--- config.mk ---
export PLATFORM = asap7
export DESIGN_NAME = reset_sequencer_flat
export DESIGN_NICKNAME = d
export VERILOG_FILES = /design/src/rtl/reset_seq_pkg.sv /design/src/rtl/reset_sequencer_if.sv /design/src/rtl/debounce_sync.sv /design/src/rtl/reset_sequencer.sv /design/src/flat_wrapper.sv
export SDC_FILE = /design/constraint.sdc
export NUM_CORES = 1
export LEC_CHECK = 0
export ABC_AREA = 1
export BUFFER_PORTS_ARGS = -buffer_cell BUFx4_ASAP7_75t_R
export CORE_ASPECT_RATIO = 2
export CORE_MARGIN = 0.75
export CORE_UTILIZATION = 40
export CORNER = WC
export CTS_BUF_LIST = BUFx8_ASAP7_75t_R
export DETAILED_ROUTE_END_ITERATION = 6
export PLACE_DENSITY = 0.69
export SYNTH_ARGS = -nofsm -noshare
export SYNTH_HDL_FRONTEND = slang
export SYNTH_SLANG_ARGS = --single-unit
--- constraint.sdc ---
# times in ps, capacitances in fF
create_clock -name clk -period 640 [get_ports clk]
set_clock_uncertainty 15 [all_clocks]
set_input_delay 96 -clock clk [delete_from_list [all_inputs] [get_ports clk]]
set_output_delay 96 -clock clk [all_outputs]
set_load 2 [all_outputs]
--- src/rtl/reset_seq_pkg.sv ---
// rtl/reset_seq_pkg.sv - shared types and sizing helper for the reset sequencer
package reset_seq_pkg;

    typedef enum logic [1:0] {
        HOLD    = 2'd0,
        RELEASE = 2'd1,
        RUN     = 2'd2
    } state_t;

    typedef enum logic [1:0] {
        CAUSE_POR = 2'd0,
        CAUSE_EXT = 2'd1,
        CAUSE_SW  = 2'd2
    } cause_t;

    // One spare bit above the largest count so the terminal value never wraps.
    function automatic int cnt_width(input int a, input int b, input int c);
        int m;
        m = a;
        if (b > m) m = b;
        if (c > m) m = c;
        return $clog2(m) + 1;
    endfunction

endpackage

--- src/rtl/reset_sequencer_if.sv ---
// rtl/reset_sequencer_if.sv - board/SoC side signals of the reset sequencer
interface reset_sequencer_if #(
    parameter int N_CH = 2
);
    logic            ext_rst_n;
    logic            sw_rst_req;
    logic [N_CH-1:0] rst_n_out;
    logic            ready;
    logic [1:0]      rst_cause;

    modport master (
        output ext_rst_n,
        output sw_rst_req,
        input  rst_n_out,
        input  ready,
        input  rst_cause
    );

    modport slave (
        input  ext_rst_n,
        input  sw_rst_req,
        output rst_n_out,
        output ready,
        output rst_cause
    );
endinterface

--- src/rtl/debounce_sync.sv ---
// rtl/debounce_sync.sv - button synchroniser and debounce, level request while held
module debounce_sync #(
    parameter int DEBOUNCE = 1024
) (
    input  logic clk,
    input  logic rst,
    input  logic ext_rst_n,
    output logic req
);
    localparam int DW = $clog2(DEBOUNCE + 1);
    localparam logic [DW-1:0] D_MAX = DW'(DEBOUNCE);

    // Stored as "pressed" so an all-zero power-up state means button released.
    logic [1:0]    pressed_sync;
    logic [DW-1:0] low_cnt;

    always_ff @(posedge clk) begin
        if (rst) begin
            pressed_sync <= 2'b00;
            low_cnt      <= '0;
        end else begin
            pressed_sync <= {pressed_sync[0], ~ext_rst_n};
            if (!pressed_sync[1]) begin
                low_cnt <= '0;
            end else if (low_cnt != D_MAX) begin
                low_cnt <= low_cnt + 1'b1;
            end
        end
    end

    assign req = pressed_sync[1] && (low_cnt == D_MAX);

endmodule

--- src/rtl/reset_sequencer.sv ---
// rtl/reset_sequencer.sv - power-on hold plus staggered multi-channel reset release
module reset_sequencer
    import reset_seq_pkg::*;
#(
    parameter int N_CH       = 2,
    parameter int POR_CYCLES = 255,
    parameter int STAGGER    = 16,
    parameter int DEBOUNCE   = 1024
) (
    input logic             clk,
    input logic             rst,
    reset_sequencer_if.slave bus
);
    localparam int CNT_W = cnt_width(POR_CYCLES, (N_CH - 1) * STAGGER + 1, DEBOUNCE);
    localparam logic [CNT_W-1:0] CNT_MAX  = '1;
    localparam logic [CNT_W-1:0] POR_LAST = CNT_W'(POR_CYCLES - 1);
    localparam logic [CNT_W-1:0] LAST_REL = CNT_W'((N_CH - 1) * STAGGER);

    // Every register's all-zero value is its reset value, so power-up is safe with rst tied low.
    state_t          state, state_next;
    logic [CNT_W-1:0] cnt, cnt_next;
    logic [N_CH-1:0] rst_n_q, rst_n_next;
    logic            ready_q, ready_next;
    cause_t          cause_q, cause_next;
    logic            btn_req;

    debounce_sync #(.DEBOUNCE(DEBOUNCE)) u_debounce (
        .clk       (clk),
        .rst       (rst),
        .ext_rst_n (bus.ext_rst_n),
        .req       (btn_req)
    );

    always_ff @(posedge clk) begin
        if (rst) begin
            state   <= HOLD;
            cnt     <= '0;
            rst_n_q <= '0;
            ready_q <= 1'b0;
            cause_q <= CAUSE_POR;
        end else begin
            state   <= state_next;
            cnt     <= cnt_next;
            rst_n_q <= rst_n_next;
            ready_q <= ready_next;
            cause_q <= cause_next;
        end
    end

    always_comb begin
        state_next = state;
        cnt_next   = cnt;
        rst_n_next = rst_n_q;
        ready_next = ready_q;
        cause_next = cause_q;
        if (btn_req || bus.sw_rst_req) begin
            state_next = HOLD;
            cnt_next   = '0;
            rst_n_next = '0;
            ready_next = 1'b0;
            if (btn_req) cause_next = CAUSE_EXT;
            else         cause_next = CAUSE_SW;
        end else begin
            unique case (state)
                HOLD: begin
                    if (cnt == POR_LAST) begin
                        rst_n_next[0] = 1'b1;
                        if (N_CH == 1) begin
                            state_next = RUN;
                            ready_next = 1'b1;
                        end else begin
                            state_next = RELEASE;
                            // Count 1 on the edge after channel 0, so channel k matches at k*STAGGER.
                            cnt_next   = CNT_W'(1);
                        end
                    end else if (cnt != CNT_MAX) begin
                        cnt_next = cnt + 1'b1;
                    end
                end
                RELEASE: begin
                    for (int k = 1; k < N_CH; k++) begin
                        if (cnt == CNT_W'(k * STAGGER)) rst_n_next[k] = 1'b1;
                    end
                    if (cnt == LAST_REL) begin
                        state_next = RUN;
                        ready_next = 1'b1;
                    end else if (cnt != CNT_MAX) begin
                        cnt_next = cnt + 1'b1;
                    end
                end
                RUN: begin
                end
                default: state_next = HOLD;
            endcase
        end
    end

    assign bus.rst_n_out = rst_n_q;
    assign bus.ready     = ready_q;
    assign bus.rst_cause = cause_q;

endmodule

--- src/flat_wrapper.sv ---
// flat-port wrapper written by rule: the top's interface ports become plain ports
module reset_sequencer_flat import reset_seq_pkg::*;
#(
    parameter int N_CH       = 2,
    parameter int POR_CYCLES = 255,
    parameter int STAGGER    = 16,
    parameter int DEBOUNCE   = 1024
)
  (clk, rst, bus_ext_rst_n, bus_sw_rst_req, bus_rst_n_out, bus_ready, bus_rst_cause);
  reset_sequencer_if #(.N_CH(N_CH)) bus_i ();
  input logic clk;
  input logic rst;
  input wire logic [$bits(bus_i.ext_rst_n)-1:0] bus_ext_rst_n;
  input wire logic [$bits(bus_i.sw_rst_req)-1:0] bus_sw_rst_req;
  output wire logic [$bits(bus_i.rst_n_out)-1:0] bus_rst_n_out;
  output wire logic [$bits(bus_i.ready)-1:0] bus_ready;
  output wire logic [$bits(bus_i.rst_cause)-1:0] bus_rst_cause;
  assign bus_i.ext_rst_n = bus_ext_rst_n;
  assign bus_i.sw_rst_req = bus_sw_rst_req;
  assign bus_rst_n_out = bus_i.rst_n_out;
  assign bus_ready = bus_i.ready;
  assign bus_rst_cause = bus_i.rst_cause;
  reset_sequencer #(.N_CH(N_CH), .POR_CYCLES(POR_CYCLES), .STAGGER(STAGGER), .DEBOUNCE(DEBOUNCE)) u_core (.clk(clk), .rst(rst), .bus(bus_i));
endmodule
# Yosys cells after proc, flatten, opt, wreduce, memory -nomap -nowiden
# Index checks and enable logic that the tools add are counted.
[totals]
register_bits = 30
input_bits = 4
out_inout_bits = 5
wordCells = 40
[op_classes]
n_addsub = 2
eq_ne = 10
mux = 8
bitwise_logic = 3
n_reduce_logical = 10
[op_table]
columns = ["op", "n"]
rows = [
  ["11-bit two-way mux", 3],
  ["11-bit by 1-bit adder with 11-bit output, second input constant", 2],
  ["11-bit inequality test, second input constant", 2],
  ["11-bit one-hot mux with 2 select lines", 1],
  ["11-bit == test, second input constant", 1],
  ["11-bit by 5-bit == test with 1-bit output, second input constant", 1],
  ["11-bit by 8-bit == test with 1-bit output, second input constant", 1],
  ["2-bit two-way mux", 3],
  ["2-bit one-hot mux with 3 select lines", 1],
  ["2-bit AND reduction", 3],
  ["2-bit by 1-bit inequality test with 1-bit output, second input constant", 2],
  ["2-bit OR reduction", 2],
  ["1-bit inverter", 3],
  ["3-bit AND reduction", 1],
  ["2-bit by 1-bit == test with 1-bit output, second input constant", 1],
  ["2-bit == test, second input constant", 1],
  ["2-bit logical NOT", 1],
  ["2-bit inequality test, second input constant", 1],
  ["2-bit nonzero test", 1],
  ["1-bit logical AND", 1],
  ["1-bit logical OR", 1],
]

# Logic depth before layout (Yosys ltp)
# Gate-level depths: netlist of the first run.
[depth]
depth_word = 4
mapped_depth = 10

# Modules after synthesis
# From an unflattened synthesis of the first run, not the netlist that was laid out.
[hier_totals]
cells_unflattened = 211
area_unflattened_um2 = 27.177
[by_module_without_submodules]
columns = ["module", "instances", "cells_per_inst", "area_per_inst_um2", "seq_area_each_um2"]
rows = [
  ["reset_sequencer", 1, 142, 17.788, 4.957],
  ["debounce_sync", 1, 69, 9.390, 3.791],
]

# Least setup slack after synthesis of the first run
# OpenSTA, ideal clock, no wires.
[synth_path]
kind = "register -> register"
start = "reg u_core.cnt[0]"
end = "reg u_core.cnt[10]"
setup_time_ps = 28.2
arrival_ps = 355.3
required_ps = 596.8
slack_ps = 241.4
path_stages_with_launch = 9
path_buffers = 1
path_cell_list = "DFFHQNx1 -> NAND2x2 -> NOR2x1 -> NAND2x1 -> OAI21x1 -> NAND2x1 -> BUFx3 -> AND2x2 -> OA21x2"
[synth_via]
elab_chain_len = 4
[synth_lines]
columns = ["element", "line", "rtl"]
rows = [
  ["start: declaration", "reset_sequencer.sv:21", "logic [CNT_W-1:0] cnt, cnt_next;"],
  ["start signal: assignment", "reset_sequencer.sv:43", "cnt <= cnt_next;"],
  ["11-bit by 1-bit adder with 11-bit output / 11-bit inequality test (equally long branches)", "--", ""],
  ["11-bit two-way mux", "reset_sequencer.sv:76, reset_sequencer.sv:87", ""],
  ["11-bit two-way mux (on tied branches)", "reset_sequencer.sv:84, reset_sequencer.sv:66", ""],
  ["11-bit one-hot mux with 2 select lines", "reset_sequencer.sv:64", "unique case (state)"],
]
# Parallel ways exist; a longest one is shown, timed or not. The select of a mux whose other input is x is not followed.
# A chain may end at the register's enable or synchronous reset.

# Worst setup path after layout of the first run
# Same ends and word-level chain as after synthesis.

==> key figures, run 1 <==
Run status
  – Outcome: finished clean

Power and ir drop
  – Worst VDD drop: approximately 2.4 mV
  – Total power: slightly above 90 uW
  – Power per cell area: between 2000 and 3000 nW/um2
  – P_leak: around 360 nW

Yosys
  – Simple-gate portion of the synthesized area: 41.5%
  – Compound-Gate Fraction of Synth Area: about 16%
  – Syn_nets: 219
  – Netlist cell types: 26
  – Yosys top cell by area: DFFHQNx1
  – Gate Count Post-Synth: about 220
  – Post-synthesis adder-cell area fraction: 0%
  – Synth warn: 1
  – Mapped Area: between 20 and 30 um2
  – Seq/Total Area, Yosys: about a third
  – Main combinational cell family by area after synthesis: simple AND/OR/NAND/NOR gates
  – Mean Syn Cell Area: around 0.12 um2
  – Top cells by area, synth: DFFHQNx1, NAND2x1, NOR2x1
  – Synth top area share: around a third
  – Post-synthesis xor/xnor area fraction: 1.22%
  – Flop and latch count out of synthesis: 30

Clock network
  – Worst-Skew Late Latency: around 67 ps
  – Clock input transition at the sequential cells of the worst setup and hold paths: approximately 21 ps
  – Post-cts sizing count: 0
  – # clock sinks: 30
  – Hold buffers post-CTS: 0
  – H-tree levels: 2
  – Clk root buf: BUFx8
  – CTS tree: built
  – Clk buf depth: 2
  – # Post-CTS Setup Buffers: 0
  – Inserted Clock Buffers: 5

STA
  – Fin crit share: between 60 and 70%
  – Final min period: roughly 450 ps
  – Fin Setup TNS: 0 ps
  – Slew HR: 43.9%
  – RSZ-0062 raised after global routing: false
  – Max Slew Vio Count: 0
  – Setup WS post-layout: 193 ps
  – Final Hold Vio Count: 0
  – Fmax: between 2 and 2.5 GHz
  – Actual slew at the worst max-slew pin: between 150 and 200 ps
  – Final Setup Violations: 0
  – Final hold slack: about 34 ps

Setup path
  – WS Path Type: register to register
  – Worst Path Arrival: roughly 480 ps
  – Reg2reg setup slack: around 190 ps
  – FF-to-FF path depth: 7
  – Buffers & Inverters on Critical Path: 0
  – Critical path endpoint category: register
  – Required time of the critical path: between 600 and 700 ps
  – Critical path's top delay family: simple AND/OR/NAND/NOR gates
  – CP Max Fanout: 11
  – R2r endpoint: u_core.cnt[10]$_SDFFE_PP0P_
  – Crit start category: register
  – Reg-to-reg startpoint: u_core.cnt[0]$_SDFFE_PP0P_
  – Slowest cell on crit path: DFFHQNx1
  – CP most frequent cell: NAND2x1
  – Worst path cell trace: NAND2x2, NOR2x1, NAND2x1, OAI21x1, NAND2x1, AND2x2, OA21x2
  – Max incr delay on CP: between 100 and 150 ps

Die
  – I/O pin count: 9
  – Die area: roughly 94 um2
  – Core footprint: around 65 um2
  – Die Wd: between 7 and 8 um
  – Initial Util: around 40%
  – Cell Rows: 42
  – Die height: roughly 13 um

Finish
  – Fillers: about 370
  – Nets: roughly 230
  – Area Overhead vs Synth: 15.2%
  – Commonest cells after routing, fill and taps aside: INVx1, DFFHQNx1, NAND2x1, NOR2x1, AOI21x1
  – Util after Layout: a little under half
  – Fraction of layout cells with a size suffix above 1: about a quarter
  – Antenna Cells: 0
  – Most common cell after layout, fill and taps aside: INVx1

Place
  – Place WS: ~190 ps
  – Placed wire-length estimate: about 330 um
  – PortBufs: 8
  – Routability cong.: between 0.4 and 0.5

Global route
  – Global-route wire length before repair: 673 um
  – Vias in the first global route: roughly 1,700
  – Total global routing overflow: 0
  – Largest net degree at the start of global routing: 12
  – Total GRT Usage: under 10%

Job
  – Max_cap viols: 0

Min path
  – Worst hold stages: 2
  – Worst Hold End: u_core.u_debounce.pressed_sync[0]$_SDFF_PP0_
  – Hold Path Class: input pin to register
  – Start point of the worst hold path: bus_ext_rst_n

Routing
  – Via count: 1,561
  – Post-route DRC: 0
  – Routed Antenna Nets: 0
  – DR WL/cell: ~1.3 um
  – Drt first-iter violations: 31
  – Vias per inst: roughly 5
  – Router iterations before antenna repair: 2
  – Routed wire length: around 400 um
[layout make-up]
cell class              instances  area (um2)  share of cell area [%]
multi-input cells             143        15.5                    51.0
flip-flops and latches         30        8.75                    28.8
well taps                      84        2.45                    8.06
inverters                      37        1.68                    5.52
clock buffers                   6        1.05                    3.45
repair buffers                  8       0.816                    2.69
clock inverters                 2       0.146                   0.480
[worst max path at each step]
stage,to,startpoint,cells after the start
floorplan,u_core.cnt[10]$_SDFFE_PP0P_,u_core.cnt[0]$_SDFFE_PP0P_,8
global placement,u_core.cnt[10]$_SDFFE_PP0P_,u_core.cnt[0]$_SDFFE_PP0P_,7
detailed placement,u_core.cnt[10]$_SDFFE_PP0P_,u_core.cnt[0]$_SDFFE_PP0P_,7
CTS,u_core.cnt[10]$_SDFFE_PP0P_,u_core.cnt[0]$_SDFFE_PP0P_,7
global route,u_core.cnt[10]$_SDFFE_PP0P_,u_core.cnt[0]$_SDFFE_PP0P_,7
finish,u_core.cnt[10]$_SDFFE_PP0P_,u_core.cnt[0]$_SDFFE_PP0P_,7
[routing by layer]
layer / up-vias / track usage [%] / part of all wire [%] / wire length [um]
M7: - / 0 / 0 / 0
M5: 0 / 3.37 / 4.0 / 16
M2: 834 / 8.64 / 30 / 119
M1: 686 / - / - / -
M6: 0 / 0 / 0 / 0
M3: 26 / 15.2 / 64 / 252
M4: 15 / 1.38 / 1.8 / 7
[Yosys cell counts]
| cell type | number |
|---|---|
| AND2x2 | 10 |
| AND3x1 | 6 |
| AND3x4 | 1 |
| AO21x1 | 9 |
| AO31x2 | 1 |
| AOI21x1 | 17 |
| BUFx2 | 3 |
| BUFx3 | 1 |
| BUFx6f | 1 |
| DFFHQNx1 | 30 |
| INVx1 | 33 |
| INVx2 | 4 |
| NAND2x1 | 28 |
| NAND2x2 | 5 |
| NAND3x1 | 8 |
| NAND3x2 | 1 |
| NOR2x1 | 28 |
| NOR2x2 | 6 |
| NOR3x1 | 5 |
| OA211x2 | 2 |
| OA21x2 | 3 |
| OAI21x1 | 6 |
| OR2x2 | 3 |
| OR3x1 | 1 |
| OR4x1 | 1 |
| XOR2x2 | 2 |
[per-stage QoR]
| stage | std cells | area [um2] |
|---|---|---|
| after global routing | 310 | 30.4 |
| final | 310 | 30.4 |
| after floorplan | 215 | 26.4 |
| after global placement | 302 | 29.2 |
| after CTS | 310 | 30.4 |
| after detailed placement | 302 | 29.2 |
[where the power goes]
part	total (mW)	internal [mW]	switching (mW)
Combinational	0.00386	0.00143	0.00217
Clock	0.0421	0.0257	0.0164
Sequential	0.0447	0.0442	0.000434
[registers in the layout (all words and copies together) (netlist names)]
signal	cells
u_core.bus.ready	1
u_core.cnt	11
u_core.bus.rst_n_out	1
u_core.u_debounce.pressed_sync	2
u_core.bus.rst_cause	2
u_core.state	2
u_core.u_debounce.low_cnt	11
[cells by family after synthesis]
kind of cell              count (synthesis)
buffers and inverters                    42
and+or+nand+nor                         103
xor gates and xnor gates                  2
AOI/OAI and AO/OA                        38
DFF                                      30
Note: power is estimated with default switching activity, not from simulation.
==> run 2, diff against run 1 <==
--- a/config.mk
+++ b/config.mk
@@ -5,7 +5,7 @@
 export SDC_FILE = /design/constraint.sdc
 export NUM_CORES = 1
 export LEC_CHECK = 0
-export ABC_AREA = 1
+export ABC_AREA = 0
 export BUFFER_PORTS_ARGS = -buffer_cell BUFx4_ASAP7_75t_R
 export CORE_ASPECT_RATIO = 2
 export CORE_MARGIN = 0.75
@@ -13,7 +13,7 @@
 export CORNER = WC
 export CTS_BUF_LIST = BUFx8_ASAP7_75t_R
 export DETAILED_ROUTE_END_ITERATION = 6
-export PLACE_DENSITY = 0.69
+export PLACE_DENSITY = 0.71
 export SYNTH_ARGS = -nofsm -noshare
 export SYNTH_HDL_FRONTEND = slang
 export SYNTH_SLANG_ARGS = --single-unit
==> constraint.sdc (replaced) <==
# times in ps, capacitances in fF
create_clock -name clk -period 400 [get_ports clk]
set_clock_uncertainty 15 [all_clocks]
set_input_delay 60 -clock clk [delete_from_list [all_inputs] [get_ports clk]]
set_output_delay 60 -clock clk [all_outputs]
set_load 2 [all_outputs]
==> run 2 against run 1 <==
Effect of this change:
- clock-buffer cell count shrank 1
- fmax grew 13%
- critical path depth shrank 2
- sequential cell count is the same
- clock power grew 45%
- non-clock buffer count grew 27
==> key figures, run 2 <==
Place
  – Placed wire-length estimate: 280 um (-15%)
  – Place WS: -5.89 ps (-195 ps)
  – PortBufs: 8 (unchanged)
  – Routability cong.: 0.565 (+18%)
  – Placed cell area: 25.0 um2 (-14%)
  – Placed instance count: 253 (-16%)

Setup path
  – Worst Path Arrival: 431 ps (-52 ps)
  – Crit start category: register
  – CP most frequent cell: OR3x1
  – Critical path endpoint category: register
  – WS Path Type: register to register
  – Worst path cell trace: OR5x1, OR3x1, OR3x1, XOR2x2, AND2x2
  – CP Max Fanout: 4 (-7)
  – Slowest cell on crit path: DFFHQNx1
  – Max incr delay on CP: 83 ps (-29 ps)
  – Required time of the critical path: 435 ps (-242 ps)

Finish
  – Most common cell after layout, fill and taps aside: DFFHQNx1
  – Multi-input gate area: 11.1 um2 (-29%)
  – Sequential standard cell area: 8.75 um2 (unchanged)
  – Finished Layout Cells: 268 (-14%)
  – Nets: 197 (-14%)
  – Area Overhead vs Synth: 25.5%
  – Commonest cells after routing, fill and taps aside: DFFHQNx1, BUFx2, INVx1
  – Largest registers: u_core.cnt x11, u_core.u_debounce.low_cnt x11
  – Antenna Cells: 0 (unchanged)
  – Fraction of layout cells with a size suffix above 1: 41.2% (+17 points)
  – Final Instance Area: 26.7 um2 (-12%)
  – Fillers: 253 (-31%)
  – Util after Layout: 52.0% (+5.2 points)

Global route
  – Total global routing overflow: 0 (unchanged)
  – Vias in the first global route: 1,551 (-6.2%)
  – Largest net degree at the start of global routing: 11 (-1)
  – Global-route wire length before repair: 628 um (-6.7%)
  – Total GRT Usage: 6.39% (+0.39 points)

STA
  – Final Setup Violations: 0 (unchanged)
  – Actual slew at the worst max-slew pin: 108 ps (-71.1 ps)
  – Final Hold Vio Count: 0 (unchanged)
  – Final min period: 396 ps (-50.7 ps)
  – Fmax: 2.52 GHz (+13%)
  – Final hold slack: 8.35 ps (-25.3 ps)
  – Slew HR: 66.1% (+22 points)
  – RSZ-0062 raised after global routing: true
  – Fin crit share: 99.0% (+29 points)
  – Max Slew Vio Count: 0 (unchanged)
  – Setup WS post-layout: 3.83 ps (-189 ps)

Yosys
  – Mean Syn Cell Area: 0.134 um2 (+9.6%)
  – Simple-gate portion of the synthesized area: 34.2% (-7.2 points)
  – Synth top area share: 41.2% (+8.0 points)
  – Netlist cell types: 29 (+12%)
  – Synth async-reset ratio: 0% (unchanged)
  – Yosys top cell by area: DFFHQNx1
  – Compound-Gate Fraction of Synth Area: 13.7% (-2.4 points)
  – Seq/Total Area, Yosys: 41.2% (+8.0 points)
  – Synth warn: 1 (unchanged)
  – Main combinational cell family by area after synthesis: simple AND/OR/NAND/NOR gates
  – Top-count cell post-synth: DFFHQNx1
  – Post-synthesis xor/xnor area fraction: 3.77% (+2.6 points)
  – Gate Count Post-Synth: 158 (-27%)
  – Predominant post-synthesis flop cell: DFFHQNx1
  – Top cells by area, synth: DFFHQNx1, AND3x1, OR3x1
  – Synth cell count leaders: DFFHQNx1, INVx1, AND3x1, OR3x1, AND2x2
  – Flop and latch count out of synthesis: 30 (unchanged)
  – Post-synthesis adder-cell area fraction: 0% (unchanged)
  – Syn_nets: 162 (-26%)
  – Mapped Area: 21.2 um2 (-19%)

Power and ir drop
  – Worst VDD drop: 3.05 mV (+27%)
  – P_leak: 355 nW (-2.6%)
  – Power per cell area: 5190 nW/um2 (+74%)

Die
  – Initial Util: 41.5% (+0.82 points)
  – Cell Rows: 37 (-12%)
  – Die Wd: 6.65 um (-8.1%)
  – I/O pin count: 9 (unchanged)
  – Core footprint: 51.2 um2 (-21%)
  – Die height: 11.8 um (-9.1%)
  – Die area: 78.5 um2 (-16%)

Routing
  – Router iterations before antenna repair: 4 (+2)
  – Post-route DRC: 0 (unchanged)
  – Vias per inst: 5.43 (+7.9%)
  – Drt first-iter violations: 24 (-23%)
  – Routed Antenna Nets: 0 (unchanged)
  – DR WL/cell: 1.35 um (+6.0%)
  – Routed wire length: 363 um (-8.3%)
  – Via count: 1,456 (-6.7%)

Job
  – Max_cap viols: 0 (unchanged)

Clock network
  – Clock input transition at the sequential cells of the worst setup and hold paths: 21 ps (about the same)
  – CTS tree: built
  – Clk buf depth: 2 (unchanged)
  – Clk root buf: BUFx8
  – # clock sinks: 30 (unchanged)
  – Worst-Skew Late Latency: 66 ps (about the same)
  – Inserted Clock Buffers: 5 (unchanged)
  – H-tree levels: 2 (unchanged)

Run status
  – Outcome: finished clean

Min path
  – Hold Path Class: input pin to register
## run 2: cell count changes after synthesis, moves of 3 or more
cell and change:
NAND2x1 -22, NOR2x1 -21, AOI21x1 -15, INVx1 -14
OR3x1 +11, AND3x1 +8, NAND3x1 -8, NOR2x2 -6
NAND2x2 -5, AND4x1 +4, INVx2 -4, NOR3x1 -4
AO21x1 -3
## run 2: stage by stage
step / TNS, ps / total power, mW
floorplan: -90.8 / 0.0775
global placement: 0 / 0.0790
detailed placement: -5.89 / 0.0791
CTS: 0 / 0.139
global route: -4.56 / 0.142
finish: 0 / 0.138
## run 2: timing repair
item	CTS	global route
resized for setup	0	1
setup buffers	1	5
endpoints found under the setup margin	1	3
pin swaps	0	5
hold buffers	1	0
endpoints found under the hold margin	1	0
## run 2: logic make-up (layout without fill, tap and decap cells)
kind of cell,after synthesis,after routing
AOI/OAI and AO/OA,26,26
and+or+nand+nor,71,71
DFF,30,30
buffers and inverters,26,62
xor gates and xnor gates,5,5
## run 2: critical path: cells and delay by family, from the launching register on
kind             cells  cell delay (ps)
AND/OR/NAND/NOR      4              225
XOR/XNOR             1               57
flip-flops           1               83
## run 2: routing by layer
| metal | vias up | global-route usage [%] | wire length [um] |
|---|---|---|---|
| M7 | - | 0 | 0 |
| M6 | 0 | 0 | 0 |
| M5 | 0 | 3.27 | 23 |
| M4 | 24 | 1.83 | 12 |
| M3 | 55 | 14.9 | 207 |
| M2 | 767 | 10.7 | 118 |
| M1 | 610 | - | - |
## run 2: cell type report
cell class	count	area share, %
multi-input combinational	102	41.5
sequential	30	32.8
timing repair buffer	35	10.5
tap	74	8.10
clock buffer	5	3.28
inverter	19	3.12
clock inverter	3	0.711
## run 2: worst paths after layout
path	from	to	slack, ps	cells past startpoint
worst max-delay path	u_core.u_debounce.low_cnt[1]$_SDFFE_PP0P_	u_core.u_debounce.low_cnt[9]$_SDFFE_PP0P_	4	5
worst min-delay path	rst	u_core.bus.rst_cause[1]$_SDFFE_PP0P_	8	2
worst max register to register	u_core.u_debounce.low_cnt[1]$_SDFFE_PP0P_	u_core.u_debounce.low_cnt[9]$_SDFFE_PP0P_	4	5
worst min register to register	u_core.u_debounce.pressed_sync[0]$_SDFF_PP0_	u_core.u_debounce.pressed_sync[1]$_SDFF_PP0_	58	1
## run 2: where the power goes
group          total [mW]  internal (mW)  switching [mW]
clock              0.0610         0.0349          0.0260
sequential         0.0713         0.0707        0.000499
combinational     0.00619        0.00308         0.00285
==> run 3, diff against run 2 <==
--- a/config.mk
+++ b/config.mk
@@ -6,14 +6,14 @@
 export NUM_CORES = 1
 export LEC_CHECK = 0
 export ABC_AREA = 0
-export BUFFER_PORTS_ARGS = -buffer_cell BUFx4_ASAP7_75t_R
 export CORE_ASPECT_RATIO = 2
 export CORE_MARGIN = 0.75
 export CORE_UTILIZATION = 40
 export CORNER = WC
 export CTS_BUF_LIST = BUFx8_ASAP7_75t_R
 export DETAILED_ROUTE_END_ITERATION = 6
-export PLACE_DENSITY = 0.71
+export DONT_BUFFER_PORTS = 1
+export PLACE_DENSITY = 0.7
 export SYNTH_ARGS = -nofsm -noshare
 export SYNTH_HDL_FRONTEND = slang
 export SYNTH_SLANG_ARGS = --single-unit
==> run 3 against run 2 <==
Effect of this change:
- die area stayed put
- register-to-register slack better by 3 ps
- fmax is 0.67% higher
- sequential power hardly changed
- global-route usage is 0.12 points lower
- hold slack worse by 5.9 ps
- critical path type unchanged
- highest routed layer unchanged
==> key figures, run 3 (synthesized netlist as in run 2, its figures left out) <==
Run status
  – Outcome: finished clean

STA
  – Fin Setup TNS: 0 ps (unchanged)
  – Max Slew Vio Count: 0 (unchanged)
  – Fmax: 2.54 GHz (+0.67%)
  – Actual slew at the worst max-slew pin: 110 ps (+1.04 ps)
  – Final Hold Vio Count: 0 (unchanged)
  – Fin crit share: 98.4% (-0.66 points)
  – Final Setup Violations: 0 (unchanged)
  – RSZ-0062 raised after global routing: false
  – Setup WS post-layout: 6.48 ps (+2.64 ps)
  – Final hold slack: 2.50 ps (-5.86 ps)
  – Slew HR: 65.8% (-0.33 points)
  – Final min period: 394 ps (-2.64 ps)

Die
  – Die Wd: 6.65 um (unchanged)
  – Core footprint: 51.2 um2 (unchanged)
  – Die height: 11.8 um (unchanged)
  – Die area: 78.5 um2 (unchanged)
  – Cell Rows: 37 (unchanged)
  – I/O pin count: 9 (unchanged)
  – Initial Util: 41.5% (unchanged)

Routing
  – Via count: 1,427 (-2.0%)
  – M2 WL: 115 um (-2.5%)
  – Routed Antenna Nets: 0 (unchanged)
  – Post-route DRC: 0 (unchanged)
  – M4 Routed Length: 13 um (+8.3%)
  – WL M3: 218 um (+5.3%)
  – Vias per inst: 5.47 (+0.64%)
  – Router iterations before antenna repair: 2 (-2)
  – Routed wire length: 362 um (-0.28%)
  – DR WL/cell: 1.39 um (+2.4%)
  – Drt first-iter violations: 26 (+8.3%)

Clock network
  – Clk root buf: BUFx8
  – Clk buf depth: 2 (unchanged)
  – H-tree levels: 2 (unchanged)
  – Clock input transition at the sequential cells of the worst setup and hold paths: 20 ps (about the same)
  – Inserted Clock Buffers: 5 (unchanged)
  – Worst-Skew Late Latency: 65 ps (about the same)
  – # clock sinks: 30 (unchanged)
  – CTS tree: built

Finish
  – Most common cell after layout, fill and taps aside: DFFHQNx1
  – Finished Layout Cells: 261 (-2.6%)
  – Fraction of layout cells with a size suffix above 1: 38.5% (-2.7 points)
  – Commonest cells after routing, fill and taps aside: DFFHQNx1, BUFx2, INVx1
  – Util after Layout: 50.9% (-1.1 points)
  – Largest registers: u_core.cnt x11, u_core.u_debounce.low_cnt x11
  – Nets: 190 (-3.6%)
  – Antenna Cells: 0 (unchanged)
  – Area Overhead vs Synth: 22.7%

Setup path
  – Slowest cell on crit path: DFFHQNx1
  – Reg2reg setup slack: 6 ps (+3 ps)
  – Max incr delay on CP: 82 ps (about the same)
  – Required time of the critical path: 433 ps (-2 ps)
  – CP startpoint: u_core.u_debounce.low_cnt[2]$_SDFFE_PP0P_
  – Worst Path Arrival: 427 ps (-5 ps)
  – R2r endpoint: u_core.u_debounce.low_cnt[9]$_SDFFE_PP0P_
  – Worst path cell trace: OR5x1, OR3x1, OR3x1, XOR2x2, AND2x2
  – CP endpoint: u_core.u_debounce.low_cnt[9]$_SDFFE_PP0P_
  – CP Max Fanout: 4 (unchanged)
  – Reg-to-reg startpoint: u_core.u_debounce.low_cnt[2]$_SDFFE_PP0P_
  – WS Path Type: register to register
  – Crit start category: register
  – CP most frequent cell: OR3x1
  – Critical path endpoint category: register
  – FF-to-FF path depth: 5 (unchanged)

Global route
  – Largest net degree at the start of global routing: 11 (unchanged)
  – Global-route wire length before repair: 627 um (-0.16%)
  – Vias in the first global route: 1,514 (-2.4%)
  – Total GRT Usage: 6.27% (-0.12 points)
  – Total global routing overflow: 0 (unchanged)

Power and ir drop
  – Worst VDD drop: 2.32 mV (-24%)
  – Power per cell area: 5450 nW/um2 (+5.0%)
  – P_leak: 337 nW (-5.1%)

Place
  – PortBufs: 0 (-8)
  – Placed wire-length estimate: 289 um (+3.4%)
  – Placed instance count: 246 (-2.8%)
  – Place WS: -1.38 ps (+4.52 ps)
  – Routability cong.: 0.569 (+0.64%)

Job
  – Max_cap viols: 0 (unchanged)

Min path
  – Hold Path Class: input pin to register
run 3: cell types whose count changed in the layout (fill, tap and decap cells not counted), sizes merged:
cell	before	now
BUF	40	34
INV	22	21
run 3: how the worst min path moves through the flow:
stage                        from                                      endpoint  depth (start not counted)
CTS                           rst  u_core.u_debounce.pressed_sync[1]$_SDFF_PP0_                          2
global placement    bus_ext_rst_n  u_core.u_debounce.pressed_sync[0]$_SDFF_PP0_                          1
finish                        rst  u_core.u_debounce.pressed_sync[1]$_SDFF_PP0_                          2
detailed placement            rst  u_core.u_debounce.pressed_sync[1]$_SDFF_PP0_                          1
global route                  rst  u_core.u_debounce.pressed_sync[1]$_SDFF_PP0_                          2
floorplan           bus_ext_rst_n  u_core.u_debounce.pressed_sync[0]$_SDFF_PP0_                          1
run 3: critical path, delay by kind of cell, from the launching register on:
family	cells	cell delay, ps
xor gates and xnor gates	1	57
DFF	1	82
and+or+nand+nor	4	223
run 3: through the flow:
| step | instance area [um2] | total power, mW |
|---|---|---|
| 2_1_floorplan | 21.4 | 0.0775 |
| 3_3_place_gp | 24.3 | 0.0777 |
| 3_5_place_dp | 24.3 | 0.0778 |
| 4_1_cts | 25.8 | 0.142 |
| 5_1_grt | 26.1 | 0.145 |
| 6_report | 26.1 | 0.142 |
run 3: layout make-up:
class | instances | area [um2]
Clock inverter | 2 | 0.102
Timing Repair Buffer | 28 | 2.13
Inverter | 19 | 0.831
Multi-Input combinational cell | 102 | 11.1
Sequential cell | 30 | 8.75
Fill cell | 270 | 25.2
Tap cell | 74 | 2.16
Clock buffer | 6 | 1.05
run 3: power by group:
group,leakage (nW),internal (mW),switching (mW)
logic,240,0.00250,0.00260
registers,76.6,0.0707,0.000547
clock network,20.9,0.0405,0.0249
total,337,0.114,0.0281
run 3: metal layers:
layer  GRT usage, %  part of all wire (%)
M2             10.5                    32
M3             15.3                    60
M4             1.83                   3.6
M5             2.25                   4.1
M6                0                     0
M7                0                     0
run 3: timing repair:
item / 4_1_cts / 5_1_grt
setup buffers: 0 / 3
hold buffers: 4 / 0
hold endpoints to repair: 4 / 0
resized for setup: 0 / 1
endpoints found under the setup margin: 0 / 5
